## config.mk

```make
export PLATFORM = ihp-sg13g2
export DESIGN_NAME = data_memory_flat
export DESIGN_NICKNAME = d
export VERILOG_FILES = /design/src/rtl/memory_pkg.sv /design/src/rtl/data_memory_if.sv /design/src/rtl/data_memory_clear_sequencer.sv /design/src/rtl/data_memory.sv /design/src/flat_wrapper.sv
export SDC_FILE = /design/constraint.sdc
export NUM_CORES = 1
export LEC_CHECK = 0
export BUFFER_PORTS_ARGS = -buffer_cell sg13g2_buf_2
export CELL_PAD_IN_SITES_DETAIL_PLACEMENT = 1
export CELL_PAD_IN_SITES_GLOBAL_PLACEMENT = 2
export CORE_UTILIZATION = 48
export CTS_CLUSTER_SIZE = 7
export DETAILED_ROUTE_END_ITERATION = 8
export PLACE_DENSITY_LB_ADDON = 0.1
export SKIP_CTS_REPAIR_TIMING = 1
export SLEW_MARGIN = 40
export SYNTH_ARGS = -nofsm -noshare
export SYNTH_HDL_FRONTEND = slang
export SYNTH_SLANG_ARGS = --single-unit
```

## constraint.sdc

```tcl
create_clock -name clk -period 1.46 [get_ports clk]
set_input_delay 0.219 -clock clk [delete_from_list [all_inputs] [get_ports clk]]
set_output_delay 0.219 -clock clk [all_outputs]
set_load 0.01 [all_outputs]
```

## src/rtl/memory_pkg.sv

```systemverilog
// Shared definitions for the parametrised data memory: FSM states, default
// geometry and a constant-evaluable ceil(log2) helper.
package memory_pkg;

    typedef enum logic [0:0] {
        CLEAR = 1'b0,
        READY = 1'b1
    } mem_state_t;

    localparam int DEF_DATA_W = 8;
    localparam int DEF_ADDR_W = 8;
    localparam int DEF_DEPTH  = 32;

    // ceil(log2(value)); returns 0 for value <= 1
    function automatic int clog2(input int value);
        int result;
        result = 0;
        for (int i = 0; i < 31; i++) begin
            if ((32'sd1 << i) < value) begin
                result = i + 1;
            end
        end
        return result;
    endfunction

endpackage

```

## src/rtl/data_memory_if.sv

```systemverilog
// Request/response bundle between the datapath/controller and data_memory.
interface data_memory_if #(
    parameter int DATA_W = 8,
    parameter int ADDR_W = 8
);
    logic [ADDR_W-1:0] Address;
    logic [DATA_W-1:0] WriteData;
    logic              MemReadEn;
    logic              MemWriteEn;
    logic [DATA_W-1:0] ReadData;
    logic              ReadValid;
    logic              Busy;
    logic              AddrError;

    modport master (
        output Address, WriteData, MemReadEn, MemWriteEn,
        input  ReadData, ReadValid, Busy, AddrError
    );

    modport slave (
        input  Address, WriteData, MemReadEn, MemWriteEn,
        output ReadData, ReadValid, Busy, AddrError
    );
endinterface

```

## src/rtl/data_memory_clear_sequencer.sv

```systemverilog
// Post-reset clear sequencer: walks every word once, writing zero, then
// releases the memory to the user port.
module clear_sequencer
    import memory_pkg::*;
#(
    parameter int DEPTH = DEF_DEPTH,
    parameter int IW    = 5
) (
    input  logic          clk,
    input  logic          rst,
    output logic          busy,
    output logic [IW-1:0] clr_addr,
    output logic          clr_we
);
    localparam int IDX_W = clog2(DEPTH) + 1;

    mem_state_t       state_r, state_s;
    logic [IDX_W-1:0] clr_idx_r, clr_idx_s;
    logic             clr_we_s;

    // state and index registers
    always_ff @(posedge clk) begin
        if (rst) begin
            state_r   <= CLEAR;
            clr_idx_r <= '0;
        end else begin
            state_r   <= state_s;
            clr_idx_r <= clr_idx_s;
        end
    end

    // next-state and clear write strobe
    always_comb begin
        state_s   = state_r;
        clr_idx_s = clr_idx_r;
        clr_we_s  = 1'b0;
        case (state_r)
            CLEAR: begin
                clr_we_s = 1'b1;
                if (clr_idx_r == IDX_W'(DEPTH - 1)) begin
                    state_s   = READY;
                    clr_idx_s = '0;
                end else begin
                    clr_idx_s = clr_idx_r + IDX_W'(1);
                end
            end
            READY: begin
                clr_we_s = 1'b0;
            end
            default: begin
                state_s   = CLEAR;
                clr_idx_s = '0;
            end
        endcase
    end

    assign busy     = (state_r == CLEAR);
    assign clr_we   = clr_we_s;
    assign clr_addr = clr_idx_r[IW-1:0];

endmodule

```

## src/rtl/data_memory.sv

```systemverilog
// Parametrised single-port data memory with registered read, post-reset clear
// and range checking. Optional macro DATA_MEMORY_WRITE_BYPASS_EN selects
// write-first forwarding on a same-cycle same-address read+write.
module data_memory
    import memory_pkg::*;
#(
    parameter int DATA_W = DEF_DATA_W,
    parameter int ADDR_W = DEF_ADDR_W,
    parameter int DEPTH  = DEF_DEPTH
) (
    input  logic           clk,
    input  logic           rst,
    data_memory_if.slave   bus
);
    localparam int IW = (clog2(DEPTH) > 0) ? clog2(DEPTH) : 1;

    logic [DATA_W-1:0] mem_r [DEPTH];
    logic [DATA_W-1:0] read_data_r;
    logic              read_valid_r;
    logic              addr_error_r;

    logic              busy_s;
    logic [IW-1:0]     clr_addr_s;
    logic              clr_we_s;
    logic              in_range_s;
    logic [IW-1:0]     user_idx_s;
    logic              we_s;
    logic [IW-1:0]     widx_s;
    logic [DATA_W-1:0] wdata_s;

    clear_sequencer #(
        .DEPTH (DEPTH),
        .IW    (IW)
    ) u_clear_sequencer (
        .clk      (clk),
        .rst      (rst),
        .busy     (busy_s),
        .clr_addr (clr_addr_s),
        .clr_we   (clr_we_s)
    );

    // full-width compare so high address bits never alias into the array
    assign in_range_s = ({1'b0, bus.Address} < (ADDR_W + 1)'(DEPTH));
    assign user_idx_s = IW'(bus.Address);

    // storage write-port mux: clear sequencer owns the array while busy
    always_comb begin
        we_s    = 1'b0;
        widx_s  = '0;
        wdata_s = '0;
        if (busy_s) begin
            we_s    = clr_we_s;
            widx_s  = clr_addr_s;
            wdata_s = '0;
        end else begin
            we_s    = bus.MemWriteEn && in_range_s;
            widx_s  = user_idx_s;
            wdata_s = bus.WriteData;
        end
    end

    // storage array write
    always_ff @(posedge clk) begin
        if (!rst && we_s) begin
            mem_r[widx_s] <= wdata_s;
        end
    end

    // registered read data and status pulses
    always_ff @(posedge clk) begin
        if (rst) begin
            read_data_r  <= '0;
            read_valid_r <= 1'b0;
            addr_error_r <= 1'b0;
        end else begin
            read_valid_r <= 1'b0;
            addr_error_r <= 1'b0;
            if (!busy_s) begin
                if ((bus.MemReadEn || bus.MemWriteEn) && !in_range_s) begin
                    addr_error_r <= 1'b1;
                end else if (bus.MemReadEn) begin
                    read_valid_r <= 1'b1;
`ifdef DATA_MEMORY_WRITE_BYPASS_EN
                    if (bus.MemWriteEn) begin
                        read_data_r <= bus.WriteData;
                    end else begin
                        read_data_r <= mem_r[user_idx_s];
                    end
`else
                    read_data_r <= mem_r[user_idx_s];
`endif
                end
            end
        end
    end

    assign bus.ReadData  = read_data_r;
    assign bus.ReadValid = read_valid_r;
    assign bus.AddrError = addr_error_r;
    assign bus.Busy      = busy_s;

endmodule

```

## src/flat_wrapper.sv

```systemverilog
// flat-port wrapper written by rule: the top's interface ports become plain ports
module data_memory_flat import memory_pkg::*;
#(
    parameter int DATA_W = DEF_DATA_W,
    parameter int ADDR_W = DEF_ADDR_W,
    parameter int DEPTH  = DEF_DEPTH
)
  (clk, rst, bus_Address, bus_WriteData, bus_MemReadEn, bus_MemWriteEn, bus_ReadData, bus_ReadValid, bus_Busy, bus_AddrError);
  data_memory_if #(.DATA_W(DATA_W), .ADDR_W(ADDR_W)) bus_i ();
  input  logic clk;
  input  logic rst;
  input wire logic [$bits(bus_i.Address)-1:0] bus_Address;
  input wire logic [$bits(bus_i.WriteData)-1:0] bus_WriteData;
  input wire logic [$bits(bus_i.MemReadEn)-1:0] bus_MemReadEn;
  input wire logic [$bits(bus_i.MemWriteEn)-1:0] bus_MemWriteEn;
  output wire logic [$bits(bus_i.ReadData)-1:0] bus_ReadData;
  output wire logic [$bits(bus_i.ReadValid)-1:0] bus_ReadValid;
  output wire logic [$bits(bus_i.Busy)-1:0] bus_Busy;
  output wire logic [$bits(bus_i.AddrError)-1:0] bus_AddrError;
  assign bus_i.Address = bus_Address;
  assign bus_i.WriteData = bus_WriteData;
  assign bus_i.MemReadEn = bus_MemReadEn;
  assign bus_i.MemWriteEn = bus_MemWriteEn;
  assign bus_ReadData = bus_i.ReadData;
  assign bus_ReadValid = bus_i.ReadValid;
  assign bus_Busy = bus_i.Busy;
  assign bus_AddrError = bus_i.AddrError;
  data_memory #(.DATA_W(DATA_W), .ADDR_W(ADDR_W), .DEPTH(DEPTH)) u_core (.clk(clk), .rst(rst), .bus(bus_i));
endmodule
```

# == Yosys cells after proc, flatten, opt, wreduce, memory -nomap -nowiden ==
# Memory sizes are Yosys's and may differ from the RTL's. A register that Yosys moved wholly into a read port is not among the register bits.
# Cells that the tools add are included.
# word_totals
register_bits,9
ramBits,256
input_bits,20
out_inout_bits,11
elab_cells,29
mem_count,1
# memory_table
memory,depth,word_bits,rd,rd_ports_with_merged_regs,write_ports,line_no,text
u_core.mem_r,32,8,1,1,1,data_memory.sv:17,logic [DATA_W-1:0] mem_r [DEPTH];
# op_classes
addsub,1
magnitude_cmp,1
n_eq_ne,1
n_mux,10
bitwise_logic,2
n_reduce_logical,9
# op_table
op,count
"8-bit by 6-bit less-than comparator with 1-bit output, second input constant",1
8-bit 2-to-1 mux,1
1-bit 2-to-1 mux,7
"6-bit by 1-bit adder with 6-bit output, second input constant",1
"6-bit by 5-bit == test with 1-bit output, second input constant",1
6-bit 2-to-1 mux,1
5-bit 2-to-1 mux,1
1-bit logical AND,3
3-bit AND reduction,1
3-bit OR reduction,1
1-bit logical NOT,2
1-bit NOT,2
2-bit OR reduction,1
1-bit logical OR,1

# == Longest topological paths before layout ==
# Gate-level depths: netlist of run 1.
# logic_depth
ltp_word,6
ltp_mapped,8
depth_no_buf,5

# == Hierarchy ==
# From an unflattened synthesis of run 1, not the netlist that was laid out.
# hier_totals
hier_cells,952
hier_area_um2,24142.0
# by_module_without_submodules
mod,n_inst,cells_per_inst,area_per_inst_um2
data_memory,1,914,23526.9
clear_sequencer,1,38,615.1

# == Worst setup path before layout of run 1 ==
# Ideal clock, no wire load.
# synth_timing
kind,in2reg
startpoint,input port bus_Address[2]
endpoint,register u_core.read_data_r[0] (netlist: u_core.bus.ReadData[0]) (read register of u_core.mem_r)
t_arrival_ns,1.150
required_time_ns,1.331
setup_slack_ns,0.181
path_stages,7
cell_sequence,buf_4 -> buf_2 -> mux4_1 -> mux2_1 -> mux2_1 -> a221oi_1 -> a21oi_1
# synth_between
elab_chain_len,5
# synth_rtl
item,line_no,text
"start, declared",flat_wrapper.sv:12,input wire logic [$bits(bus_i.Address)-1:0] bus_Address;
8-bit by 6-bit less-than comparator with 1-bit output,data_memory.sv:43,"assign in_range_s = ({1'b0, bus.Address} < (ADDR_W + 1)'(DEPTH));"
1-bit logical NOT,data_memory.sv:79,if ((bus.MemReadEn || bus.MemWriteEn) && !in_range_s) begin
1-bit logical AND,data_memory.sv:79,
1-bit NOT (no source line),--,
3-bit AND reduction (no source line),--,
"end, declared",data_memory.sv:18,logic [DATA_W-1:0] read_data_r;
# Parallel ways exist; a longest one is shown, timed or not.
# A chain may end at the register's enable or synchronous reset.

# == Worst setup path after layout of run 1 ==
# layout_timing
startpoint,register u_core.u_clear_sequencer.state_r
endpoint,memory u_core.mem_r[13][5]
# layout_between
elab_chain_len,4
# layout_rtl
item,line_no,text
"start, declared",data_memory_clear_sequencer.sv:17,"mem_state_t state_r, state_s;"
"start signal, assigned",data_memory_clear_sequencer.sv:27,state_r <= state_s;
1-bit 2-to-1 mux,data_memory.sv:51,if (busy_s) begin
1-bit logical AND,data_memory.sv:64,if (!rst && we_s) begin
1-bit 2-to-1 mux,data_memory.sv:64,
1-bit 2-to-1 mux (not written as such),data_memory.sv:65,mem_r[widx_s] <= wdata_s;
"end, declared",data_memory.sv:17,
# Parallel ways exist; a longest one is shown, timed or not.

==> summary.md, run 1 <==
| Metric | Value |
|---|---|
| Status | complete, no violations |
| Final-report max-slew violation count | 0 |
| Final Wtd Congestion | 0.4445 |
| Leading area contributor after synthesis | dfrbpq_1 |
| Deepest clock path buffer count | 3 |
| Max Clk Rate | 734.1 MHz |
| Largest family of logic cells by synthesized area | multiplexers |
| Final hold slack | 0.1085 ns |
| Die span in y | 257.0 um |
| Die X | 257.0 um |
| WHS Path Cells | 3 |
| Pre-CTS WS | -0.05798 ns |
| Compound-Gate Fraction of Synth Area | 2.331% |
| Leading post-synthesis cells by cell area | dfrbpq_1 (57%), mux2_1 (21%), mux4_1 (10%) |
| Xor and xnor area share after synthesis | 0.1841% |
| Share of cells above drive strength 1 | 14.98% |
| Synth Warn # | 1 |
| Pins over their fanout limit | 0 |
| Initial antenna violation count | 0 |
| Global Route Usage Sum | 9.147% |
| Iter 0 DRT Violations | 247 |
| DP HPWL | 33.45 mm |
| Tot Pwr | 17.51 mW |
| Flop and latch count out of synthesis | 273 |
| Via count | 7770 |
| Pwr dens | 603.6 nW/um^2 |
| Starting density of the core | 48.76% |
| Vias/cell | 5.940 |
| Row count | 58 |
| RSZ-0062 raised after global routing | false |
| Clock-pin slew on the worst setup and hold paths | 0.02 ns |
| Post-Syn Instances | 894 |
| Worst relative slew slack | 89.99% |
| H-tree levels | 3 |
| Total die area | 66040 um^2 |
| TritonCTS Buffers | 48 |
| Worst min path class | primary input to register |
| Fin nets | 1329 |
| Syn Area/Cell | 26.46 um^2 |
| Cell Area, Synth | 23650 um^2 |
| Synth Flop Type | dfrbpq_1 |
| Worst-Margin Slew | 0.2510 ns |
| Crit start category | register |
| Layout overhead on the synthesized area | 22.62% |
| Critical path class | register to register |
| Ports | 31 |
| Port bufs | 30 |
| CTS sink cnt | 273 |
| Final ANT Viol Nets | 0 |
| DRC viols | 0 |
| Vias in the first global route | 8702 |
| Drt pass-1 iters | 4 |
| Final hold violation count | 0 |
| WL final | 45.35 mm |
| Fin Clk Skew | 0.005112 ns |
| Critical path required time | 1.64 ns |
| Setup-failing EPs final | 0 |
| Antenna Cells | 0 |
| Max-cap viol count | 0 |
| Final Instance Count excl. Fillers | 1308 |
| CTS tree | done |
| Lkg Pwr | 1322 nW |
| Library cells used by synthesis | 34 |
| Yosys top cell area share | 56.54% |
| Grt ovf | 0 |
| Worst skew pair latency | 0.31 ns |
| Simple-gate share of the synthesized area | 4.756% |
| Inst Count DP | 1256 |
| Mux contribution to synthesized area | 31.41% |
| Critical Path Sink Type | register |
| Routed WL per cell | 34.67 um |
| Number of tapcells | 0 |
| Final TNS setup | 0 ns |
| Maximum VDD drop | 14030 uV |
| First-pass GRT wire length | 67.55 mm |
| Largest net degree at the start of global routing | 9 |
| Critical Path AT | 1.55 ns |
| Crit share post-route | 93.30% |
| Reg2Reg Depth | 8 |
| Sequential area share after synthesis | 56.54% |
| Crit Path Max Fanout | 8 |
| Clock root buffer | buf_8 |
| Final Worst Setup Slack | 0.09781 ns |
| Core area | 48510 um^2 |
| Tmin final | 1.362 ns |
[cells in the mapped netlist, types with 6 or more instances]
| cell type | instances |
|---|---|
| dfrbpq_1 | 273 |
| mux2_1 | 273 |
| mux4_1 | 65 |
| buf_1 | 50 |
| buf_4 | 34 |
| nand2_1 | 31 |
| a21oi_1 | 23 |
| o21ai_1 | 18 |
| and2_1 | 16 |
| nor2b_1 | 16 |
| nand2b_1 | 15 |
| nor2_1 | 13 |
| buf_2 | 10 |
| nor4_2 | 7 |
| buf_8 | 6 |
[kinds of logic (layout without fill, tap and decap cells)]
group | after synthesis | after routing
multiplexers | 338 | 338
other | 1 | 273
buffers and inverters | 106 | 248
AND/OR/NAND/NOR | 118 | 118
XOR/XNOR | 3 | 3
flip-flops | 273 | 273
AO/OA/AOI/OAI | 55 | 55
[through the flow]
step                instance area, um^2  util (%)
CTS                               28960     59.69
detailed placement                26930     55.51
global placement                  26930     55.51
finish                            29010     59.79
floorplan                         25630         -
global route                      29010     59.79
[flip-flops by register name, indices dropped and copies added, names as in the netlist]
register / count
u_core.bus.ReadData: 8
u_core.u_clear_sequencer.state_r: 1
u_core.u_clear_sequencer.clr_idx_r: 6
u_core.mem_r: 256
u_core.bus.ReadValid: 1
u_core.bus.AddrError: 1
[final cells by class]
class / count / area (um^2)
Tie cell: 273 / 1981
Clock buffer: 49 / 2027
Sequential cell: 273 / 13380
Timing Repair Buffer: 193 / 2419
Multi-Input combinational cell: 514 / 9168
Fill cell: 2715 / 19510
Inverter: 6 / 34.47
[final timing paths]
path                                         start                                    end  slack, ns
max reg2reg       u_core.u_clear_sequencer.state_r                    u_core.mem_r[13][5]        0.1
min reg2reg  u_core.u_clear_sequencer.clr_idx_r[5]  u_core.u_clear_sequencer.clr_idx_r[5]       0.27
max               u_core.u_clear_sequencer.state_r                    u_core.mem_r[13][5]        0.1
min                                  bus_MemReadEn                   u_core.bus.AddrError       0.11
[cells in the final DEF (no fill, tap or decap)]
cell type | synthesis | final
nor2b_1 | 16 | 16
a21o_1 | 3 | 3
nor3_2 | 1 | 1
nand2b_1 | 15 | 14
inv_2 | 1 | 1
buf_16 | 0 | 42
buf_1 | 50 | 62
nor2_2 | 0 | 2
nor2b_2 | 1 | 1
nor2_1 | 13 | 11
nand4_1 | 1 | 1
and2_1 | 16 | 16
dfrbpq_1 | 273 | 272
inv_1 | 5 | 5
dfrbpq_2 | 0 | 1
buf_4 | 34 | 26
tiehi | 1 | 273
mux4_1 | 65 | 65
buf_2 | 10 | 64
nand2b_2 | 0 | 1
and4_1 | 2 | 2
nor3_1 | 5 | 5
o21ai_1 | 18 | 18
or4_1 | 1 | 1
or2_1 | 1 | 1
a21oi_2 | 1 | 2
a221oi_1 | 5 | 5
mux2_1 | 273 | 273
xnor2_1 | 1 | 1
and3_1 | 3 | 3
nand3_1 | 2 | 2
xor2_1 | 2 | 2
nor4_1 | 3 | 3
a22oi_1 | 5 | 5
buf_8 | 6 | 48
nor4_2 | 7 | 7
a21oi_1 | 23 | 22
nand2_1 | 31 | 31
[critical path, cell delays in order (launching register included)]
cell      delay [ns]
dfrbpq_2        0.21
buf_2           0.12
nor2b_1         0.11
a22oi_1         0.14
nor4_2          0.16
buf_2           0.14
nand2_1         0.07
buf_4           0.14
mux2_1          0.15
[power breakdown]
group / internal, mW / switching, mW
Sequential: 10.2 / 0.0142
Combinational: 0.339 / 0.291
Clock: 4.42 / 2.27
Total: 14.9 / 2.57
[routing by layer]
metal | track usage, % | share of wire, % | vias to the layer above | wire length (um)
Metal1 | - | - | 4098 | -
Metal2 | 21.90 | 53 | 3618 | 24020
Metal3 | 15.27 | 46 | 54 | 20870
Metal4 | 0.01967 | 0.99 | 0 | 451
Metal5 | 0 | 0 | - | 0
(Power assumes the default switching activity.)
==> run 2, diff against run 1 <==
--- a/config.mk
+++ b/config.mk
@@ -8,7 +8,7 @@
 export BUFFER_PORTS_ARGS = -buffer_cell sg13g2_buf_2
 export CELL_PAD_IN_SITES_DETAIL_PLACEMENT = 1
 export CELL_PAD_IN_SITES_GLOBAL_PLACEMENT = 2
-export CORE_UTILIZATION = 48
+export CORE_UTILIZATION = 25
 export CTS_CLUSTER_SIZE = 7
 export DETAILED_ROUTE_END_ITERATION = 8
 export PLACE_DENSITY_LB_ADDON = 0.1
==> summary.md, run 2 (synthesis results as in run 1) <==
| Metric | Value |
|---|---|
| Lkg Pwr | 4146 nW (was 1322 nW) |
| Number of tapcells | 0 (unchanged) |
| Final hold violation count | 0 (unchanged) |
| Setup-failing EPs final | 0 (unchanged) |
| Slowest stage delay, CP | 0.26 ns (was 0.21 ns) |
| Critical path class | register to register (unchanged) |
| DRC viols | 0 (unchanged) |
| Critical Path Sink Type | register (unchanged) |
| WHS Path Cells | 3 (unchanged) |
| Via count | 7649 (was 7770) |
| Worst Path Buf+Inv | 2 (was 3) |
| Fillers | 6236 (was 2715) |
| Largest net degree at the start of global routing | 9 (unchanged) |
| Maximum VDD drop | 8084 uV (was 14030 uV) |
| Tmin final | 1.357 ns (was 1.362 ns) |
| Post-Layout Inst Area | 29750 um^2 (was 29010 um^2) |
| Final-report max-slew violation count | 0 (unchanged) |
| Global Route Usage Sum | 5.998% (was 9.147%) |
| Slowest CP cell | nor4_2 (was dfrbpq_2) |
| Tot Pwr | 18.22 mW (was 17.51 mW) |
| Max-cap viol count | 0 (unchanged) |
| Final Wtd Congestion | 0.4419 (was 0.4445) |
| Inst Count DP | 1277 (was 1256) |
| Seq pwr share | 56.0% (was 58.2%) |
| Metal4 wire len | 61 um (was 451 um) |
| DP HPWL | 38.45 mm (was 33.45 mm) |
| Multi-input logic area | 9150 um^2 (was 9168 um^2) |
| Worst-Margin Slew | 0.3041 ns (was 0.2510 ns) |
| Sw frac | 15.21% (was 14.69%) |
| Grt ovf | 0 (unchanged) |
| Max reg flops | 256 (unchanged) |
| Fin nets | 1354 (was 1329) |
| Switching pwr | 2.771 mW (was 2.573 mW) |
| Hold_sp | bus_MemReadEn (unchanged) |
| CTS sink cnt | 273 (unchanged) |
| Max Clk Rate | 737.1 MHz (was 734.1 MHz) |
| Power share of the clock group | 40.2% (was 38.2%) |
| Fin Clk Skew | 0.007236 ns (was 0.005112 ns) |
| Reg2Reg Depth | 7 (was 8) |
| Dpl cell area | 27470 um^2 (was 26930 um^2) |
| Die X | 342.6 um (was 257.0 um) |
| Critical Path AT | 1.51 ns (was 1.55 ns) |
| Ports | 31 (unchanged) |
| Deepest clock path buffer count | 3 (unchanged) |
| Port bufs | 30 (unchanged) |
| Vias/cell | 5.738 (was 5.940) |
| Reg area | 13380 um^2 (unchanged) |
| Core area | 94060 um^2 (was 48510 um^2) |
| Clock-pin slew on the worst setup and hold paths | 0.02 ns (about the same) |
| Final Instance Count excl. Fillers | 1333 (was 1308) |
| Metal2 Wirelength | 27.39 mm (was 24.02 mm) |
| Crit start category | register (unchanged) |
| Starting density of the core | 25.15% (was 48.76%) |
| First-pass GRT wire length | 75.84 mm (was 67.55 mm) |
| Logic pwr share | 3.8% (was 3.6%) |
| RR Startpoint | u_core.u_clear_sequencer.state_r (unchanged) |
| Crit Path Max Fanout | 8 (unchanged) |
| Biggest register | u_core.mem_r (unchanged) |
| Most used cells in the layout excluding fill and tap cells | mux2_1 (273), tiehi (273), dfrbpq_1 (272) (unchanged) |
| Metal3 WL | 25.51 mm (was 20.87 mm) |
| Crit share post-route | 92.92% (was 93.30%) |
| Pwr dens | 612.3 nW/um^2 (was 603.6 nW/um^2) |
| Pins over their fanout limit | 0 (unchanged) |
| Crit path cell chain | buf_1 > and2_1 > a21o_1 > nor4_2 > nand2_1 > buf_8 > mux2_1 (was buf_2 > nor2b_1 > a22oi_1 > nor4_2 > buf_2 > nand2_1 > buf_4 > mux2_1) |
| Status | complete, no violations (unchanged) |
| WL final | 52.96 mm (was 45.35 mm) |
| FF-to-FF setup slack | 0.10 ns (was 0.1 ns) |
| Worst min path class | primary input to register (unchanged) |
| Total die area | 117400 um^2 (was 66040 um^2) |
| Util after Layout | 31.63% (was 59.79%) |
| Routed WL per cell | 39.73 um (was 34.67 um) |
| Drt pass-1 iters | 4 (unchanged) |
| Final ANT Viol Nets | 0 (unchanged) |
| CTS tree | done (unchanged) |
| Row count | 81 (was 58) |
| WHS Endpoint | u_core.bus.AddrError (unchanged) |
| Die span in y | 342.6 um (was 257.0 um) |
| Layout overhead on the synthesized area | 25.77% (was 22.62%) |
| P_int | 15.44 mW (was 14.93 mW) |
| Worst relative slew slack | 87.87% (was 89.99%) |
| Iter 0 DRT Violations | 221 (was 247) |
| Crit Reg-Reg Endpoint | u_core.mem_r[9][7] (was u_core.mem_r[13][5]) |
| Worst skew pair latency | 0.27 ns (was 0.31 ns) |
| Antenna Cells | 0 (unchanged) |
| H-tree levels | 3 (unchanged) |
| Clock root buffer | buf_16 (was buf_8) |
| CP top delay family | simple AND/OR/NAND/NOR gates (was buffers and inverters) |
| TritonCTS Buffers | 48 (unchanged) |
| Critical path required time | 1.61 ns (was 1.64 ns) |
| Share of cells above drive strength 1 | 16.13% (was 14.98%) |
| Vias in the first global route | 8869 (was 8702) |
| Initial antenna violation count | 1 (was 0) |
run 2: changes by cell type in the layout (fill, tap and decap cells not counted):
cell      before  now
buf_16        42   57
a21oi_1       22   23
nand2b_2       1    0
nor2_2         2    0
buf_2         64   76
a21oi_2        2    1
nor2_1        11   13
buf_1         62   64
buf_8         48   50
buf_4         26   20
nand2b_1      14   15
run 2: how the worst max path moves through the flow:
stage	to	depth (start not counted)	startpoint
final	u_core.mem_r[9][7]	7	u_core.u_clear_sequencer.state_r
after global routing	u_core.mem_r[1][1]	9	u_core.u_clear_sequencer.state_r
after CTS	u_core.mem_r[1][4]	7	u_core.u_clear_sequencer.state_r
after detailed placement	u_core.bus.ReadData[0]	7	bus_Address[1]
after global placement	u_core.bus.ReadData[0]	7	bus_Address[1]
after floorplan	u_core.bus.ReadData[0]	7	bus_Address[2]
run 2: layout make-up:
class / instances / area share, %
Clock buffer: 49 / 7.471
Timing Repair Buffer: 218 / 10.04
Sequential cell: 273 / 44.96
Tie cell: 273 / 6.660
Inverter: 6 / 0.1159
Multi-Input combinational cell: 514 / 30.76
run 2: per-stage QoR:
stage          hold slack [ns]  TNS [ns]  worst slack (ns)
2_1_floorplan           0.2495         0            0.1809
3_3_place_gp            0.2701    -10.51           -0.1153
3_5_place_dp            0.2738    -10.34           -0.1062
4_1_cts                0.09594    -4.620          -0.06378
5_1_grt                0.09227  -0.01472          -0.01247
6_report                0.1533         0            0.1034
run 2: layer usage:
layer / GRT usage, % / vias up / part of all wire [%]
Metal5: 0 / - / 0
Metal4: 0 / 0 / 0.12
Metal3: 10.63 / 6 / 48
Metal2: 13.57 / 3486 / 52
Metal1: - / 4157 / -
run 2: power by group through the flow:
stage	registers, mW	logic [mW]	clock network, mW
after floorplan	10.3	0.454	0
after global placement	10.3	0.691	0
after detailed placement	10.3	0.689	0
after CTS	10.2	0.690	7.48
after global routing	10.2	0.746	7.78
final	10.2	0.689	7.33
run 2: worst reg2reg max path, delay by kind of cell (launching register included):
kind,cells,stage delay (ns)
compound gates,1,0.18
buf+inv,2,0.22
simple gates,3,0.49
flops,1,0.22
mux,1,0.14
==> run 3, diff against run 2 <==
--- a/config.mk
+++ b/config.mk
@@ -12,6 +12,7 @@
 export CTS_CLUSTER_SIZE = 7
 export DETAILED_ROUTE_END_ITERATION = 8
 export PLACE_DENSITY_LB_ADDON = 0.1
+export SETUP_SLACK_MARGIN = 0.3
 export SKIP_CTS_REPAIR_TIMING = 1
 export SLEW_MARGIN = 40
 export SYNTH_ARGS = -nofsm -noshare
==> constraint.sdc (replaced) <==
create_clock -name clk -period 1.75 [get_ports clk]
set_input_delay 0.2625 -clock clk [delete_from_list [all_inputs] [get_ports clk]]
set_output_delay 0.2625 -clock clk [all_outputs]
set_load 0.01 [all_outputs]
==> summary.md, run 3 (synthesis results as in run 1) <==
| Metric | Value |
|---|---|
| FF-to-FF setup slack | 0.37 ns (was 0.10 ns) |
| Most used cells in the layout excluding fill and tap cells | mux2_1 (273), tiehi (273), dfrbpq_1 (272) (unchanged) |
| Final hold slack | 0.2197 ns (was 0.1533 ns) |
| Clock-pin slew on the worst setup and hold paths | 0.02 ns (about the same) |
| P_int | 12.84 mW (was 15.44 mW) |
| Critical Path Sink | u_core.mem_r[26][1] (was u_core.mem_r[9][7]) |
| Status | complete, no violations (unchanged) |
| Metal2 Wirelength | 27.66 mm (was 27.39 mm) |
| Max Clk Rate | 726.4 MHz (was 737.1 MHz) |
| Sw frac | 15.45% (was 15.21%) |
| Metal4 wire len | 112 um (was 61 um) |
| Worst Path Buf+Inv | 2 (unchanged) |
| Worst relative slew slack | 85.76% (was 87.87%) |
| Ports | 31 (unchanged) |
| DP HPWL | 38.91 mm (was 38.45 mm) |
| Total die area | 117400 um^2 (unchanged) |
| Critical Path Sink Type | register (unchanged) |
| Logic pwr share | 3.4% (was 3.8%) |
| Inst Count DP | 1239 (was 1277) |
| Clock root buffer | buf_16 (unchanged) |
| Row count | 81 (unchanged) |
| Routed WL per cell | 41.42 um (was 39.73 um) |
| Number of tapcells | 0 (unchanged) |
| Crit start category | register (unchanged) |
| H-tree levels | 3 (unchanged) |
| Biggest register | u_core.mem_r (unchanged) |
| Fin nets | 1327 (was 1354) |
| Seq pwr share | 56.0% (about the same) |
| Crit Path Max Fanout | 7 (was 8) |
| CP Depth | 7 (unchanged) |
| Global Route Usage Sum | 6.095% (was 5.998%) |
| Max-cap viol count | 0 (unchanged) |
| Die X | 342.6 um (unchanged) |
| Tot Pwr | 15.19 mW (was 18.22 mW) |
| Crit Reg-Reg Endpoint | u_core.mem_r[26][1] (was u_core.mem_r[9][7]) |
| Slowest stage delay, CP | 0.31 ns (was 0.26 ns) |
| Reg area | 13380 um^2 (unchanged) |
| Crit path cell chain | buf_8 > nor2b_2 > a22oi_1 > or4_1 > nor2b_2 > buf_8 > mux2_1 (was buf_1 > and2_1 > a21o_1 > nor4_2 > nand2_1 > buf_8 > mux2_1) |
| Worst min path class | primary input to register (unchanged) |
| CTS sink cnt | 273 (unchanged) |
| CTS tree | done (unchanged) |
| Multi-input logic area | 9172 um^2 (was 9150 um^2) |
| Final Wtd Congestion | 0.4436 (was 0.4419) |
| Util after Layout | 30.81% (was 31.63%) |
| Vias in the first global route | 8859 (was 8869) |
| Core area | 94060 um^2 (unchanged) |
| Critical path class | register to register (unchanged) |
| RSZ-0062 raised after global routing | true |
| Pwr dens | 524.0 nW/um^2 (was 612.3 nW/um^2) |
| Critical Path AT | 1.53 ns (was 1.51 ns) |
| Deepest clock path buffer count | 3 (unchanged) |
| Metal3 WL | 26.32 mm (was 25.51 mm) |
| Critical path required time | 1.91 ns (was 1.61 ns) |
| Vias/cell | 5.842 (was 5.738) |
| Reg2Reg Depth | 7 (unchanged) |
| Share of cells above drive strength 1 | 15.31% (was 16.13%) |
| Fillers | 6276 (was 6236) |
| Crit share post-route | 78.66% (was 92.92%) |
| Final TNS setup | 0 ns (unchanged) |
| TritonCTS Buffers | 48 (unchanged) |
| Initial antenna violation count | 0 (was 1) |
| Maximum VDD drop | 20520 uV (was 8084 uV) |
| Max reg flops | 256 (unchanged) |
| Setup-failing EPs final | 0 (unchanged) |
| Tmin final | 1.377 ns (was 1.357 ns) |
| Pins over their fanout limit | 0 (unchanged) |
| Final hold violation count | 0 (unchanged) |
| Critical path origin | u_core.u_clear_sequencer.state_r (unchanged) |
| Switching pwr | 2.346 mW (was 2.771 mW) |
| Worst skew pair latency | 0.28 ns (was 0.27 ns) |
| WL final | 54.09 mm (was 52.96 mm) |
| First-pass GRT wire length | 76.72 mm (was 75.84 mm) |
| Slowest CP cell | or4_1 (was nor4_2) |
| Port bufs | 30 (unchanged) |
| DRC viols | 0 (unchanged) |
| Lkg Pwr | 4175 nW (was 4146 nW) |
| Die span in y | 342.6 um (unchanged) |
| Final-report max-slew violation count | 0 (unchanged) |
| Largest net degree at the start of global routing | 9 (unchanged) |
| Iter 0 DRT Violations | 192 (was 221) |
| CP top delay family | simple AND/OR/NAND/NOR gates (unchanged) |
| Final ANT Viol Nets | 0 (unchanged) |
| Starting density of the core | 25.15% (unchanged) |
| Drt pass-1 iters | 4 (unchanged) |
| Layout overhead on the synthesized area | 22.51% (was 25.77%) |
| Worst-Margin Slew | 0.3569 ns (was 0.3041 ns) |
| Power share of the clock group | 40.5% (was 40.2%) |
| Final Instance Count excl. Fillers | 1306 (was 1333) |
| RR Startpoint | u_core.u_clear_sequencer.state_r (unchanged) |
| Antenna Cells | 0 (unchanged) |
| Fin Clk Skew | 0.006710 ns (was 0.007236 ns) |
| Via count | 7630 (was 7649) |
| Grt ovf | 0 (unchanged) |
run 3: per-layer routing:
metal	track usage [%]	up-vias	part of all wire (%)
Metal1	-	4081	-
Metal2	13.86	3530	51
Metal3	10.75	19	49
Metal4	0	0	0.21
Metal5	0	-	0
run 3: final cells by class:
class / count / share of cell area, %
timing repair buffer: 191 / 7.569
tie: 273 / 6.837
inverter: 6 / 0.1190
clock buffer: 49 / 7.670
sequential: 273 / 46.16
multi-input combinational: 514 / 31.65
run 3: through the flow:
| stage | worst slack (ns) | cell area, um^2 |
|---|---|---|
| 2_1_floorplan | 0.4274 | 25630 |
| 3_3_place_gp | -0.02731 | 26380 |
| 3_5_place_dp | -0.02412 | 26380 |
| 4_1_cts | 0.07255 | 28610 |
| 5_1_grt | 0.2891 | 28980 |
| 6_report | 0.3734 | 28980 |
run 3: how the worst min path moves through the flow:
stage                                     startpoint                                     to  cells after the start
2_1_floorplan  u_core.u_clear_sequencer.clr_idx_r[5]  u_core.u_clear_sequencer.clr_idx_r[5]                      2
3_3_place_gp   u_core.u_clear_sequencer.clr_idx_r[5]  u_core.u_clear_sequencer.clr_idx_r[5]                      2
3_5_place_dp   u_core.u_clear_sequencer.clr_idx_r[5]  u_core.u_clear_sequencer.clr_idx_r[5]                      2
4_1_cts                                bus_MemReadEn                   u_core.bus.AddrError                      3
5_1_grt                                bus_MemReadEn                   u_core.bus.AddrError                      3
6_report                               bus_MemReadEn                   u_core.bus.AddrError                      3
run 3: worst min-delay path, stage by stage:
cell	delay (ns)
buf_2	0.08
nor2_1	0.06
nor4_1	0.06
run 3: power groups by stage:
stage	clock network (mW)	logic [mW]	registers, mW
after floorplan	0	0.379	8.57
after global placement	0	0.514	8.57
after detailed placement	0	0.514	8.57
after CTS	6.27	0.515	8.51
after global routing	6.52	0.570	8.50
final	6.16	0.524	8.51
